==> config.mk <==
export PLATFORM = ihp-sg13g2
export DESIGN_NAME = pipeline_stage_skid
export DESIGN_NICKNAME = d
export VERILOG_FILES = /design/src/rtl/pipeline_stage_skid.sv
export SDC_FILE = /design/constraint.sdc
export NUM_CORES = 1
export LEC_CHECK = 0
export BUFFER_PORTS_ARGS = -buffer_cell sg13g2_buf_2
export CORE_ASPECT_RATIO = 1.4
export CORE_MARGIN = 20
export CORE_UTILIZATION = 27
export DETAILED_ROUTE_END_ITERATION = 12
export GPL_ROUTABILITY_DRIVEN = 1
export SYNTH_ARGS = -nofsm -noshare
export SYNTH_HDL_FRONTEND = slang
export SYNTH_SLANG_ARGS = --single-unit
==> constraint.sdc <==
create_clock -name CLK -period 1.8 [get_ports CLK]
set_input_delay 0.09 -clock CLK [delete_from_list [all_inputs] [get_ports CLK]]
set_output_delay 0.09 -clock CLK [all_outputs]
set_load 0.01 [all_outputs]
==> src/rtl/pipeline_stage_skid.sv <==
// pipeline_stage_skid
//   Registered pipeline stage carrying a DATA_W-bit payload. The stage holds a
//   head entry, which drives out_*. With PIPELINE_STAGE_SKID_EN defined it also
//   holds one skid entry, so in_ready comes straight from a flop. Without the
//   macro there is no skid entry, and in_ready is combinational.
//   An empty entry always carries an all-zero payload.
//   While the head is stalled, patch_en overwrites the head's in-place fields:
//   the request field [REQ_LSB +: REQ_W] is cleared and the patch field
//   [PATCH_LSB +: PATCH_W] is loaded with patch_data.
//
// Ports
//   CLK, RST            clock; synchronous active-high reset
//   in_valid/in_ready   upstream handshake, in_data payload
//   out_valid/out_ready downstream handshake, out_data registered head payload
//   flush               drops every held entry and any same-cycle input
//   patch_en/patch_data memory response for the stalled head
//   occupancy           registered count of held entries
//
// Build option: PIPELINE_STAGE_SKID_EN enables the skid entry.
module pipeline_stage_skid #(
  parameter int unsigned DATA_W    = 160,
  parameter int unsigned REQ_LSB   = 0,
  parameter int unsigned REQ_W     = 2,
  parameter int unsigned PATCH_LSB = 2,
  parameter int unsigned PATCH_W   = 32
) (
  input  logic               CLK,
  input  logic               RST,
  input  logic               in_valid,
  output logic               in_ready,
  input  logic [DATA_W-1:0]  in_data,
  output logic               out_valid,
  input  logic               out_ready,
  output logic [DATA_W-1:0]  out_data,
  input  logic               flush,
  input  logic               patch_en,
  input  logic [PATCH_W-1:0] patch_data,
  output logic [1:0]         occupancy
);

  if (REQ_W == 0 || PATCH_W == 0 ||
      REQ_LSB + REQ_W > DATA_W || PATCH_LSB + PATCH_W > DATA_W) begin : g_bad_range
    $error("pipeline_stage_skid: REQ/PATCH field exceeds DATA_W or has zero width");
  end
  if (!((REQ_LSB + REQ_W <= PATCH_LSB) || (PATCH_LSB + PATCH_W <= REQ_LSB))) begin : g_overlap
    $error("pipeline_stage_skid: REQ and PATCH fields overlap");
  end

  logic              head_valid_q, head_valid_d;
  logic [DATA_W-1:0] head_q, head_d;
  logic [1:0]        occ_q, occ_d;
  logic              in_fire;
  logic              out_fire;
  logic              patch_hit;

  assign out_fire  = head_valid_q & out_ready;
  assign patch_hit = patch_en & head_valid_q & ~out_ready;

  assign out_valid = head_valid_q;
  assign out_data  = head_q;
  assign occupancy = occ_q;

`ifdef PIPELINE_STAGE_SKID_EN
  logic              skid_valid_q, skid_valid_d;
  logic [DATA_W-1:0] skid_q, skid_d;
  logic              in_ready_q, in_ready_d;

  assign in_ready = in_ready_q;
  assign in_fire  = in_valid & in_ready_q;

  always_comb begin
    head_valid_d = head_valid_q;
    head_d       = head_q;
    skid_valid_d = skid_valid_q;
    skid_d       = skid_q;
    if (out_fire) begin
      if (skid_valid_q) begin
        head_d       = skid_q;
        skid_valid_d = in_fire;
        skid_d       = in_data;
      end else if (in_fire) begin
        head_d = in_data;
      end else begin
        head_valid_d = 1'b0;
      end
    end else if (in_fire) begin
      if (!head_valid_q) begin
        head_valid_d = 1'b1;
        head_d       = in_data;
      end else begin
        skid_valid_d = 1'b1;
        skid_d       = in_data;
      end
    end
    // A patch only happens without an out fire, so head_d still holds head_q.
    if (patch_hit) begin
      head_d[REQ_LSB +: REQ_W]     = '0;
      head_d[PATCH_LSB +: PATCH_W] = patch_data;
    end
    if (flush) begin
      head_valid_d = 1'b0;
      skid_valid_d = 1'b0;
    end
    if (!head_valid_d) head_d = '0;
    if (!skid_valid_d) skid_d = '0;
    in_ready_d = ~skid_valid_d;
    occ_d      = {1'b0, head_valid_d} + {1'b0, skid_valid_d};
  end

  always_ff @(posedge CLK) begin
    if (RST) begin
      head_valid_q <= 1'b0;
      head_q       <= '0;
      skid_valid_q <= 1'b0;
      skid_q       <= '0;
      in_ready_q   <= 1'b0;
      occ_q        <= '0;
    end else begin
      head_valid_q <= head_valid_d;
      head_q       <= head_d;
      skid_valid_q <= skid_valid_d;
      skid_q       <= skid_d;
      in_ready_q   <= in_ready_d;
      occ_q        <= occ_d;
    end
  end
`else
  // ready_en_q keeps in_ready low during reset and for one cycle after it,
  // which matches the timing of the registered-ready build.
  logic ready_en_q, ready_en_d;

  assign ready_en_d = 1'b1;
  assign in_ready   = ready_en_q & (~head_valid_q | out_ready);
  assign in_fire    = in_valid & in_ready;

  always_comb begin
    head_valid_d = head_valid_q;
    head_d       = head_q;
    if (out_fire) begin
      if (in_fire) head_d = in_data;
      else         head_valid_d = 1'b0;
    end else if (in_fire) begin
      head_valid_d = 1'b1;
      head_d       = in_data;
    end
    if (patch_hit) begin
      head_d[REQ_LSB +: REQ_W]     = '0;
      head_d[PATCH_LSB +: PATCH_W] = patch_data;
    end
    if (flush) head_valid_d = 1'b0;
    if (!head_valid_d) head_d = '0;
    occ_d = {1'b0, head_valid_d};
  end

  always_ff @(posedge CLK) begin
    if (RST) begin
      head_valid_q <= 1'b0;
      head_q       <= '0;
      ready_en_q   <= 1'b0;
      occ_q        <= '0;
    end else begin
      head_valid_q <= head_valid_d;
      head_q       <= head_d;
      ready_en_q   <= ready_en_d;
      occ_q        <= occ_d;
    end
  end
`endif

endmodule

After elaboration in Yosys (flattened, before gate mapping)
Index checks and enable logic that the tools add are counted.

word-level totals
  input port bits = 198
  register bits after elaboration = 163
  memories = 0
  output and inout bits = 164
  memory bits (writable) = 0
  bits in read-only memories = 0
  latch bits = 0
  word-level logic and storage cells = 25

cells by class
  equal/unequal tests = 0
  multiply operators = 0
  $lt $le $gt $ge = 0
  mux-type cells = 7
  bitwise operators = 9
  $add $sub $neg = 0
  divide/modulo/power cells = 0
  reduce and logical (&&, ||, !) cells = 3
  shifts and indexed selects = 0

operator list
  cell                count
  $mux W34            2
  $and A1 B1 Y1       5
  $mux W1             5
  $not A1 Y1          3
  $reduce_or A3 Y1    1
  $reduce_bool A2 Y1  1
  $reduce_or A2 Y1    1
  $or A1 B1 Y1        1

Logic depth before layout (Yosys ltp)
Gate-level depths: netlist of the first run.

  word-level depth = 9
  depth in mapped cells = 8

Least setup slack after synthesis of the first run
OpenSTA, ideal clock, no wires.

  kind = reg2reg
  start = register occupancy[0] (netlist name)
  end = register head_q[100] (netlist: out_data[100])
  clock period less this slack = 0.924 ns
  slack = 0.876 ns
  stages on the path, launching flop included = 9
  data required time = 1.678 ns
  setup time = 0.122 ns
  arrival time = 0.802 ns
  path buffers = 4
  cells stage by stage = dfrbpq_1 nand2b_2 buf_8 nor2b_2 buf_8 buf_16 buf_16 nand2_2 a21oi_2

RTL lines
  element               line  RTL
  end signal, assigned  158   head_q <= '0;
  end signal, assigned  163   head_q <= head_d;
  end, declared         50    logic [DATA_W-1:0] head_q, head_d;

==> impl_metrics.yaml, run 1 <==
status:
  outcome: "finished with violations"
  violations: "fanout limit"
job:
  maxCapViolCount: 0
floorplan:
  die_width_um: 233.5
  core.rowCount: 70
  die_h_um: 310.9
  dieArea_um2: 72580
  well_tap_count: 0
  io_pins: 362
  core_um2: 51060
  start_util_pct: 27.71
clock_network:
  cts.sinks: 162
  cts_setup_buffers: 0
  worstSkewPairLatency_ns: 0.37
  clock-root-buffer: "buf_8"
  h-tree-depth: 5
  clkSlewWorstSetupHoldPaths_ns: 0.03
  cts_tree: "built"
  cts.path.max_buffers: 3
  cts_buffers: 49
detailed_routing:
  metal4RoutedLength_um: 1416
  num_vias: 7553
  drtPass1Iterations: 4
  antenna_left: 0
  drt_wl_total_um: 42600
  drt-metal2-wl_um: 22310
  wire_per_inst_um: 28.21
  highest_layer: "Metal4"
  wl_metal3_um: 18880
  drc_errors: 0
  drt_iter0_markers: 320
  viasPerCell: 5.002
finish:
  nNetsFinal: 1708
  drive_gt1_share_pct: 41.39
  diodes: 0
  multiInputGateArea_um2: 4917
  area_growth_pct: 60.35
  regArea_um2: 7936
  fill_cells: 2947
  final_cells: 1510
global_routing:
  grt-ovfl-total: 0
  grt_start_max_net_pins: 17
  grt_pass1_wl_um: 61980
  grt_pass1_vias: 8027
  groute.usage.overall_pct: 7.630
  antenna_found_initial: 0
min_path:
  hold_depth: 5
  hp-start: "patch_en"
  hold_path.class: "input port to flop"
critical_path:
  arrival_ns: 1.89
  path_depth: 7
  crit_chain: "nand2b_2 > nor2b_2 > buf_2 > buf_1 > a22oi_1 > dlygate4sd3_1 > a21oi_1"
  end_kind: "flop"
  critPathKind: "flop to flop"
  crit_path_start: "occupancy[0]"
  crit_buf_inv: 3
  crit_slowest_cell: "dlygate4sd3_1"
  cpLargestDelayFamily: "buffers and inverters"
  timing.rr.start: "occupancy[0]"
  startpoint_type: "flop"
  crit_fanout: 8
  required_ns: 2.04
  slowest_delay_ns: 0.41
  reg2reg_depth: 7
yosys:
  netlist_instances: 717
  syn_avg_cell_area_um2: 19.73
  synth_common_cells: "nand2_1 (189), dfrbpq_1 (162), a21oi_2 (100), nand2_2 (100), a21oi_1 (60)"
  synth_comb_area_leader: "simple AND/OR/NAND/NOR gates"
  synth_flop_cell: "dfrbpq_1"
  synth_compound_area_share_pct: 16.65
  muxShareOfSynthArea_pct: 0.1411
  yosys_warnings: 1
  yosys.area_share.simple_pct: 17.95
  synth_area_leaders: "dfrbpq_1 (56%), a21oi_2 (10%), nand2_1 (9.7%)"
  synth.most_common_cell: "nand2_1"
  synth.ff_latch_count: 162
  synthDistinctLibCells: 21
  synthXorXnorAreaFrac_pct: 0
  synth_top_area_share_pct: 56.10
  syn_area_um2: 14150
  yosysTopAreaCell: "dfrbpq_1"
  seq_area_frac_synth_pct: 56.10
sta:
  fanout_violations: 1
  fin_crit_sh_pct: 91.56
  rsz0062_at_grt: "false"
  finalSetupTns_ns: 0
  worst_slack_ns: 0.1520
  max_slew.worst_pin.slew_ns: 0.2641
  fin_crit_ns: 1.648
  finClkSkew_ns: 0.005311
  setup_viol: 0
  slew_headroom_pct: 89.47
  fin_hold_ws_ns: 0.1478
  fmax_mhz: 606.8
  slew_viol_final: 0
  final-hold-violation-count: 0
power:
  power_density_nw_per_um2: 420.3
  ir_drop_v: 0.008082
  p_leak_uw: 1.972
  power_uw: 9536
place:
  dp.cells: 1266
  portBuffers: 360
  globalplace.congestion: 0.6039
  place.detailed.hpwl_um: 30700
  post-place-ws_ns: 0.4976
[power by group]
group | internal (µW) | switching (µW)
Clock | 2640 | 1240
Sequential | 4910 | 8.97
Combinational | 414 | 320
[kinds of logic after synthesis]
family / count (synthesis)
simple gates: 296
compound gates: 193
flops: 162
buf+inv: 63
other cells: 2
mux: 1
[worst paths after layout]
| path | endpoint | slack (ns) |
|---|---|---|
| min reg2reg | out_data[37] | 0.30 |
| max reg2reg | out_data[27] | 0.15 |
| max | out_data[27] | 0.15 |
| min | out_data[33] | 0.15 |
[metal layers]
layer	vias up	GRT usage, %
Metal2	3474	19.16
Metal5	-	0
Metal1	3923	-
Metal3	156	11.85
Metal4	0	0.2788
[sequential cells by signal, indices dropped and copies added (netlist names)]
register    cells
out_data      160
occupancy       1
ready_en_q      1
[final cells by class]
class | instances | area share [%]
Tie cell | 163 | 5.214
Clock buffer | 49 | 6.630
Timing Repair Buffer | 641 | 31.38
Clock inverter | 2 | 0.04798
Multi-Input combinational cell | 490 | 21.67
Inverter | 3 | 0.07198
Sequential cell | 162 | 34.98
[metrics by stage]
stage	cell area (µm²)	util [%]
after floorplan	15320	-
after global placement	18020	35.29
after detailed placement	18020	35.29
after CTS	22690	44.43
after global routing	22690	44.44
final	22690	44.44
[repair_timing]
item / 4_1_cts / 5_1_grt
setup endpoints to repair: 0 / 2
resized for setup: 0 / 1
hold buffers: 193 / 0
endpoints found under the hold margin: 161 / 0
[worst register-to-register path, stage by stage, from the launching register on]
cell and delay [ns]:
dfrbpq_1 0.20, nand2b_2 0.09, nor2b_2 0.24, buf_2 0.20, buf_1 0.20, a22oi_1 0.12
dlygate4sd3_1 0.41, a21oi_1 0.07
[cell usage in the layout (no fill, tap or decap), drive strengths merged]
master and n:
mux2 1, dlygate4sd3 193, and2 1, nand2 289
or2 2, tielo 1, nor2b 1, dfrbpq 162
a21o 1, a21oi 160, a22oi 32, tiehi 162
nand2b 2, nor2 1, buf 497, inv 5
(Power assumes the default switching activity.)
==> run 2: changes to the inputs <==
--- a/config.mk
+++ b/config.mk
@@ -6,11 +6,14 @@
 export NUM_CORES = 1
 export LEC_CHECK = 0
 export BUFFER_PORTS_ARGS = -buffer_cell sg13g2_buf_2
+export CELL_PAD_IN_SITES_DETAIL_PLACEMENT = 0
+export CELL_PAD_IN_SITES_GLOBAL_PLACEMENT = 1
 export CORE_ASPECT_RATIO = 1.4
 export CORE_MARGIN = 20
 export CORE_UTILIZATION = 27
 export DETAILED_ROUTE_END_ITERATION = 12
 export GPL_ROUTABILITY_DRIVEN = 1
+export PLACE_DENSITY_LB_ADDON = 0.1
 export SYNTH_ARGS = -nofsm -noshare
 export SYNTH_HDL_FRONTEND = slang
 export SYNTH_SLANG_ARGS = --single-unit
==> constraint.sdc (replaced) <==
create_clock -name CLK -period 1.94 [get_ports CLK]
set_input_delay 0.097 -clock CLK [delete_from_list [all_inputs] [get_ports CLK]]
set_output_delay 0.097 -clock CLK [all_outputs]
set_load 0.01 [all_outputs]
==> run 2 against run 1 <==
Net effect: the flow still finishes with violations (fanout limit); critical path depth is the same; total power fell by 7.6%; clock power down 8.0%; global-route usage is 0.22 points lower; core utilization up 0.078 points; critical endpoint is now out_data[29]; maximum frequency decreased by 2.8%; worst setup slack improved by 0.092 ns; routed wire length fell by 3.7%; sequential share of layout area shrank 0.061 points; flip-flop and latch count stayed put; die area is the same; first-iteration DRC count down 33%.
==> impl_metrics.yaml, run 2 (synthesis gave the netlist of run 1 again) <==
status:
  outcome: "finished with violations"
  violations: "fanout limit"
critical_path:
  regToRegSetupSlack_ns: 0.24
  arrival_ns: 1.94
  end_kind: "flop"
  required_ns: 2.19
  crit_fanout: 8
  slowest_delay_ns: 0.40
  cpMostUsedCell: "buf_1"
  path_depth: 7
  crit_buf_inv: 3
  crit_chain: "nand2b_2 > nor2b_2 > buf_1 > buf_1 > a22oi_1 > dlygate4sd3_1 > a21oi_1"
  reg2reg_depth: 7
  startpoint_type: "flop"
  crit_slowest_cell: "dlygate4sd3_1"
  critPathKind: "flop to flop"
  cpLargestDelayFamily: "buffers and inverters"
detailed_routing:
  drt_wl_total_um: 41030
  drc_errors: 0
  viasPerCell: 4.706
  drtPass1Iterations: 4
  antenna_left: 0
  wire_per_inst_um: 27.03
  drt_iter0_markers: 213
  num_vias: 7144
power:
  p_leak_uw: 1.938
  ir_drop_v: 0.004562
  power_density_nw_per_um2: 387.6
  power_uw: 8808
sta:
  max_slew.worst_pin.slew_ns: 0.2646
  finalSetupTns_ns: 0
  final-hold-violation-count: 0
  fmax_mhz: 589.6
  rsz0062_at_grt: "false"
  fin_crit_sh_pct: 87.42
  slew_headroom_pct: 89.45
  fin_crit_ns: 1.696
  fanout_violations: 1
  finClkSkew_ns: 0.004781
  setup_viol: 0
  slew_viol_final: 0
finish:
  multiInputGateArea_um2: 4917
  regArea_um2: 7936
  area_growth_pct: 60.63
  largest_register_ffs: 160
  fill_cells: 3106
  layout_commonest_cell: "buf_2"
  drive_gt1_share_pct: 41.17
  layout_common_cells: "buf_2 (368), dlygate4sd3_1 (193), nand2_1 (189), dfrbpq_1 (162), tiehi (162)"
  finish.instance_area_um2: 22730
  nNetsFinal: 1716
  diodes: 0
global_routing:
  grt_util_metal3_pct: 12.99
  busiest_layer: "Metal2"
  groute.usage.overall_pct: 7.410
  grt-ovfl-total: 0
  antenna_found_initial: 0
  grt_start_max_net_pins: 17
  use_metal4_pct: 0
  grt_pass1_vias: 8186
  grt_pass1_wl_um: 60470
  metal2_usage_pct: 17.01
min_path:
  hold_path.class: "input port to flop"
  hold_depth: 4
place:
  place.detailed.hpwl_um: 32780
  globalplace.congestion: 0.5918
  dpl_cell_area_um2: 18060
  portBuffers: 360
clock_network:
  cts.sinks: 162
  clock-root-buffer: "buf_8"
  h-tree-depth: 5
  cts_buffers: 49
  ctsHoldBuffers: 193
  worstSkewPairLatency_ns: 0.37
  cts_resized: 0
  cts_tree: "built"
  cts.path.max_buffers: 3
  clkSlewWorstSetupHoldPaths_ns: 0.03
  cts_setup_buffers: 0
floorplan:
  core.rowCount: 70
  dieArea_um2: 72580
  well_tap_count: 0
  io_pins: 362
  core_um2: 51060
  die_width_um: 233.5
  die_h_um: 310.9
  start_util_pct: 27.71
job:
  maxCapViolCount: 0
-- run 2: path summary, 6_finish.rpt --
kind	start	endpoint
setup / recovery	occupancy[0]	out_data[29]
hold / removal	flush	occupancy[0]
setup reg to reg	occupancy[0]	out_data[29]
hold reg to reg	out_data[29]	out_data[29]
-- run 2: through the flow --
step                util (%)  setup slack [ns]  hold slack, ns  std cells
finish                 44.51            0.2440         0.08772       1518
global route           44.51           0.05171         0.08821       1518
CTS                    44.51            0.1951         0.07263       1518
detailed placement     35.37            0.5032          0.2173       1274
global placement       35.37            0.5417          0.2121       1274
floorplan                  -             1.016          0.1478        878
-- run 2: final cells by class --
cell class | count | area share (%)
Multi-Input combinational cell | 490 | 21.63
Timing Repair Buffer | 649 | 31.50
Inverter | 3 | 0.07185
Tie cell | 163 | 5.205
Clock buffer | 49 | 6.618
Clock inverter | 2 | 0.04790
Sequential cell | 162 | 34.92
-- run 2: tightest hold or removal path: stages --
cell    delay, ns
buf_2        0.05
or2_1        0.06
a21o_1       0.16
inv_1        0.05
-- run 2: metal layers --
layer   wire length [µm]  vias to the layer above
Metal4               187                        0
Metal2             20610                     3158
Metal5                 0                        -
Metal3             20230                       46
Metal1                 -                     3940
-- run 2: power breakdown --
group | switching (µW) | internal [µW]
Clock | 1120 | 2450
Sequential | 8.13 | 4550
Combinational | 288 | 383
==> run 3: changes to the inputs <==
--- a/config.mk
+++ b/config.mk
@@ -8,7 +8,7 @@
 export BUFFER_PORTS_ARGS = -buffer_cell sg13g2_buf_2
 export CELL_PAD_IN_SITES_DETAIL_PLACEMENT = 0
 export CELL_PAD_IN_SITES_GLOBAL_PLACEMENT = 1
-export CORE_ASPECT_RATIO = 1.4
+export CORE_ASPECT_RATIO = 1.75
 export CORE_MARGIN = 20
 export CORE_UTILIZATION = 27
 export DETAILED_ROUTE_END_ITERATION = 12
==> run 3 against run 2 <==
Net effect: the flow still finishes with violations (fanout limit); combinational power fell by 7.6%; critical path depth unchanged; routed wire length decreased by 0.28%; clock power grew 40%; final cell count is 3.6% lower; global-route usage is 0.071 points lower; worst setup slack gained 0.074 ns; maximum frequency rose by 4.5%; cell area down 0.43%.
==> impl_metrics.yaml, run 3 (synthesis gave the netlist of run 1 again) <==
status:
  outcome: "finished with violations"
  violations: "fanout limit"
critical_path:
  cpLargestDelayFamily: "buffers and inverters"
  crit_chain: "nand2b_2 > nor2b_2 > buf_1 > buf_1 > a22oi_1 > dlygate4sd3_1 > a21oi_1"
  slowest_delay_ns: 0.39
  cpMostUsedCell: "buf_1"
  required_ns: 2.11
  critPathKind: "flop to flop"
  crit_fanout: 8
  startpoint_type: "flop"
  crit_slowest_cell: "dlygate4sd3_1"
  arrival_ns: 1.79
  crit_buf_inv: 3
  end_kind: "flop"
detailed_routing:
  num_vias: 6982
  drc_errors: 0
  drt_iter0_markers: 230
  drt_wl_total_um: 40910
  wire_per_inst_um: 27.95
  drtPass1Iterations: 4
  viasPerCell: 4.769
  antenna_left: 0
floorplan:
  core.rowCount: 79
  well_tap_count: 0
  io_pins: 362
  die_h_um: 342.8
  dieArea_um2: 73040
  start_util_pct: 27.42
  die_width_um: 213.0
  core_um2: 51600
clock_network:
  cts_resized: 0
  cts.path.max_buffers: 3
  h-tree-depth: 5
  cts_buffers: 49
  cts_setup_buffers: 0
  cts_tree: "built"
  cts.sinks: 162
  clock-root-buffer: "buf_16"
  worstSkewPairLatency_ns: 0.30
  clkSlewWorstSetupHoldPaths_ns: 0.02
power:
  ir_drop_v: 0.006024
  power_density_nw_per_um2: 450.9
  p_leak_uw: 1.977
finish:
  diodes: 0
  layout_common_cells: "buf_2 (370), nand2_1 (189), dfrbpq_1 (162), tiehi (162), dlygate4sd3_1 (143)"
  nNetsFinal: 1662
  layout_commonest_cell: "buf_2"
  drive_gt1_share_pct: 42.90
  area_growth_pct: 59.94
  fill_cells: 3158
  largest_register_ffs: 160
job:
  maxCapViolCount: 0
sta:
  setup_viol: 0
  fin_crit_ns: 1.622
  fmax_mhz: 616.4
  finClkSkew_ns: 0.003826
  fin_crit_sh_pct: 83.63
  final-hold-violation-count: 0
  finalSetupTns_ns: 0
  fanout_violations: 1
  slew_viol_final: 0
  rsz0062_at_grt: "false"
  max_slew.worst_pin.slew_ns: 0.3173
  slew_headroom_pct: 87.35
  fin_hold_ws_ns: 0.02623
global_routing:
  groute.usage.overall_pct: 7.339
  grt-ovfl-total: 0
  grt_pass1_vias: 7825
  antenna_found_initial: 0
  grt_start_max_net_pins: 17
  grt_pass1_wl_um: 58510
place:
  globalplace.congestion: 0.5771
  portBuffers: 360
  place.detailed.hpwl_um: 33010
min_path:
  hold_path.class: "input port to flop"
run 3: cell types whose count changed in the layout (fill, tap and decap cells not counted):
cell | previous run | this run
dlygate4sd3_1 | 193 | 143
buf_16 | 16 | 49
buf_8 | 34 | 3
buf_1 | 85 | 78
buf_2 | 368 | 370
buf_4 | 2 | 1
run 3: stage by stage:
stage	power (µW)	utilization [%]	std cells	area (µm²)	worst slack, ns
2_1_floorplan	4874	-	878	15320	1.016
3_3_place_gp	5041	35.00	1270	18060	0.5529
3_5_place_dp	5039	35.00	1270	18060	0.5449
4_1_cts	10260	43.85	1464	22630	0.2989
5_1_grt	10470	43.85	1464	22630	0.1779
6_report	10200	43.85	1464	22630	0.3176
run 3: repair_timing:
action	CTS	global route
hold buffers	143	0
setup endpoints to repair	0	0
endpoints found under the hold margin	141	0
run 3: where the power goes:
part | switching (µW) | total (µW) | internal, µW
registers | 7.79 | 4570 | 4560
clock network | 1350 | 5010 | 3660
logic | 284 | 620 | 336
total | 1650 | 10200 | 8560
run 3: per-layer routing:
metal,global-route usage (%),routed length [µm],up-vias,part of all wire [%]
Metal1,-,-,3844,-
Metal4,0,214,2,0.52
Metal5,0,6,-,0.015
Metal2,17.28,20610,3099,50
Metal3,12.53,20080,37,49
run 3: layout make-up:
type / instances / area, µm² / area share, %
Tie cell: 163 / 1183 / 5.228
Inverter: 3 / 16.33 / 0.07216
Clock buffer: 49 / 2223 / 9.822
Sequential cell: 162 / 7936 / 35.07
Multi-Input combinational cell: 490 / 4917 / 21.73
Clock inverter: 2 / 10.89 / 0.04811
Timing Repair Buffer: 595 / 6343 / 28.03
run 3: final timing paths:
check / start / end / slack (ns) / cells past startpoint
setup / recovery: occupancy[0] / out_data[7] / 0.32 / 7
hold / removal: patch_data[1] / out_data[3] / 0.03 / 3
setup reg to reg: occupancy[0] / out_data[7] / 0.32 / 7
hold reg to reg: out_data[5] / out_data[5] / 0.29 / 2
run 3: tightest hold or removal path, cell delays in order:
cell and delay (ns):
buf_2 0.06, a22oi_1 0.06, a21oi_1 0.07
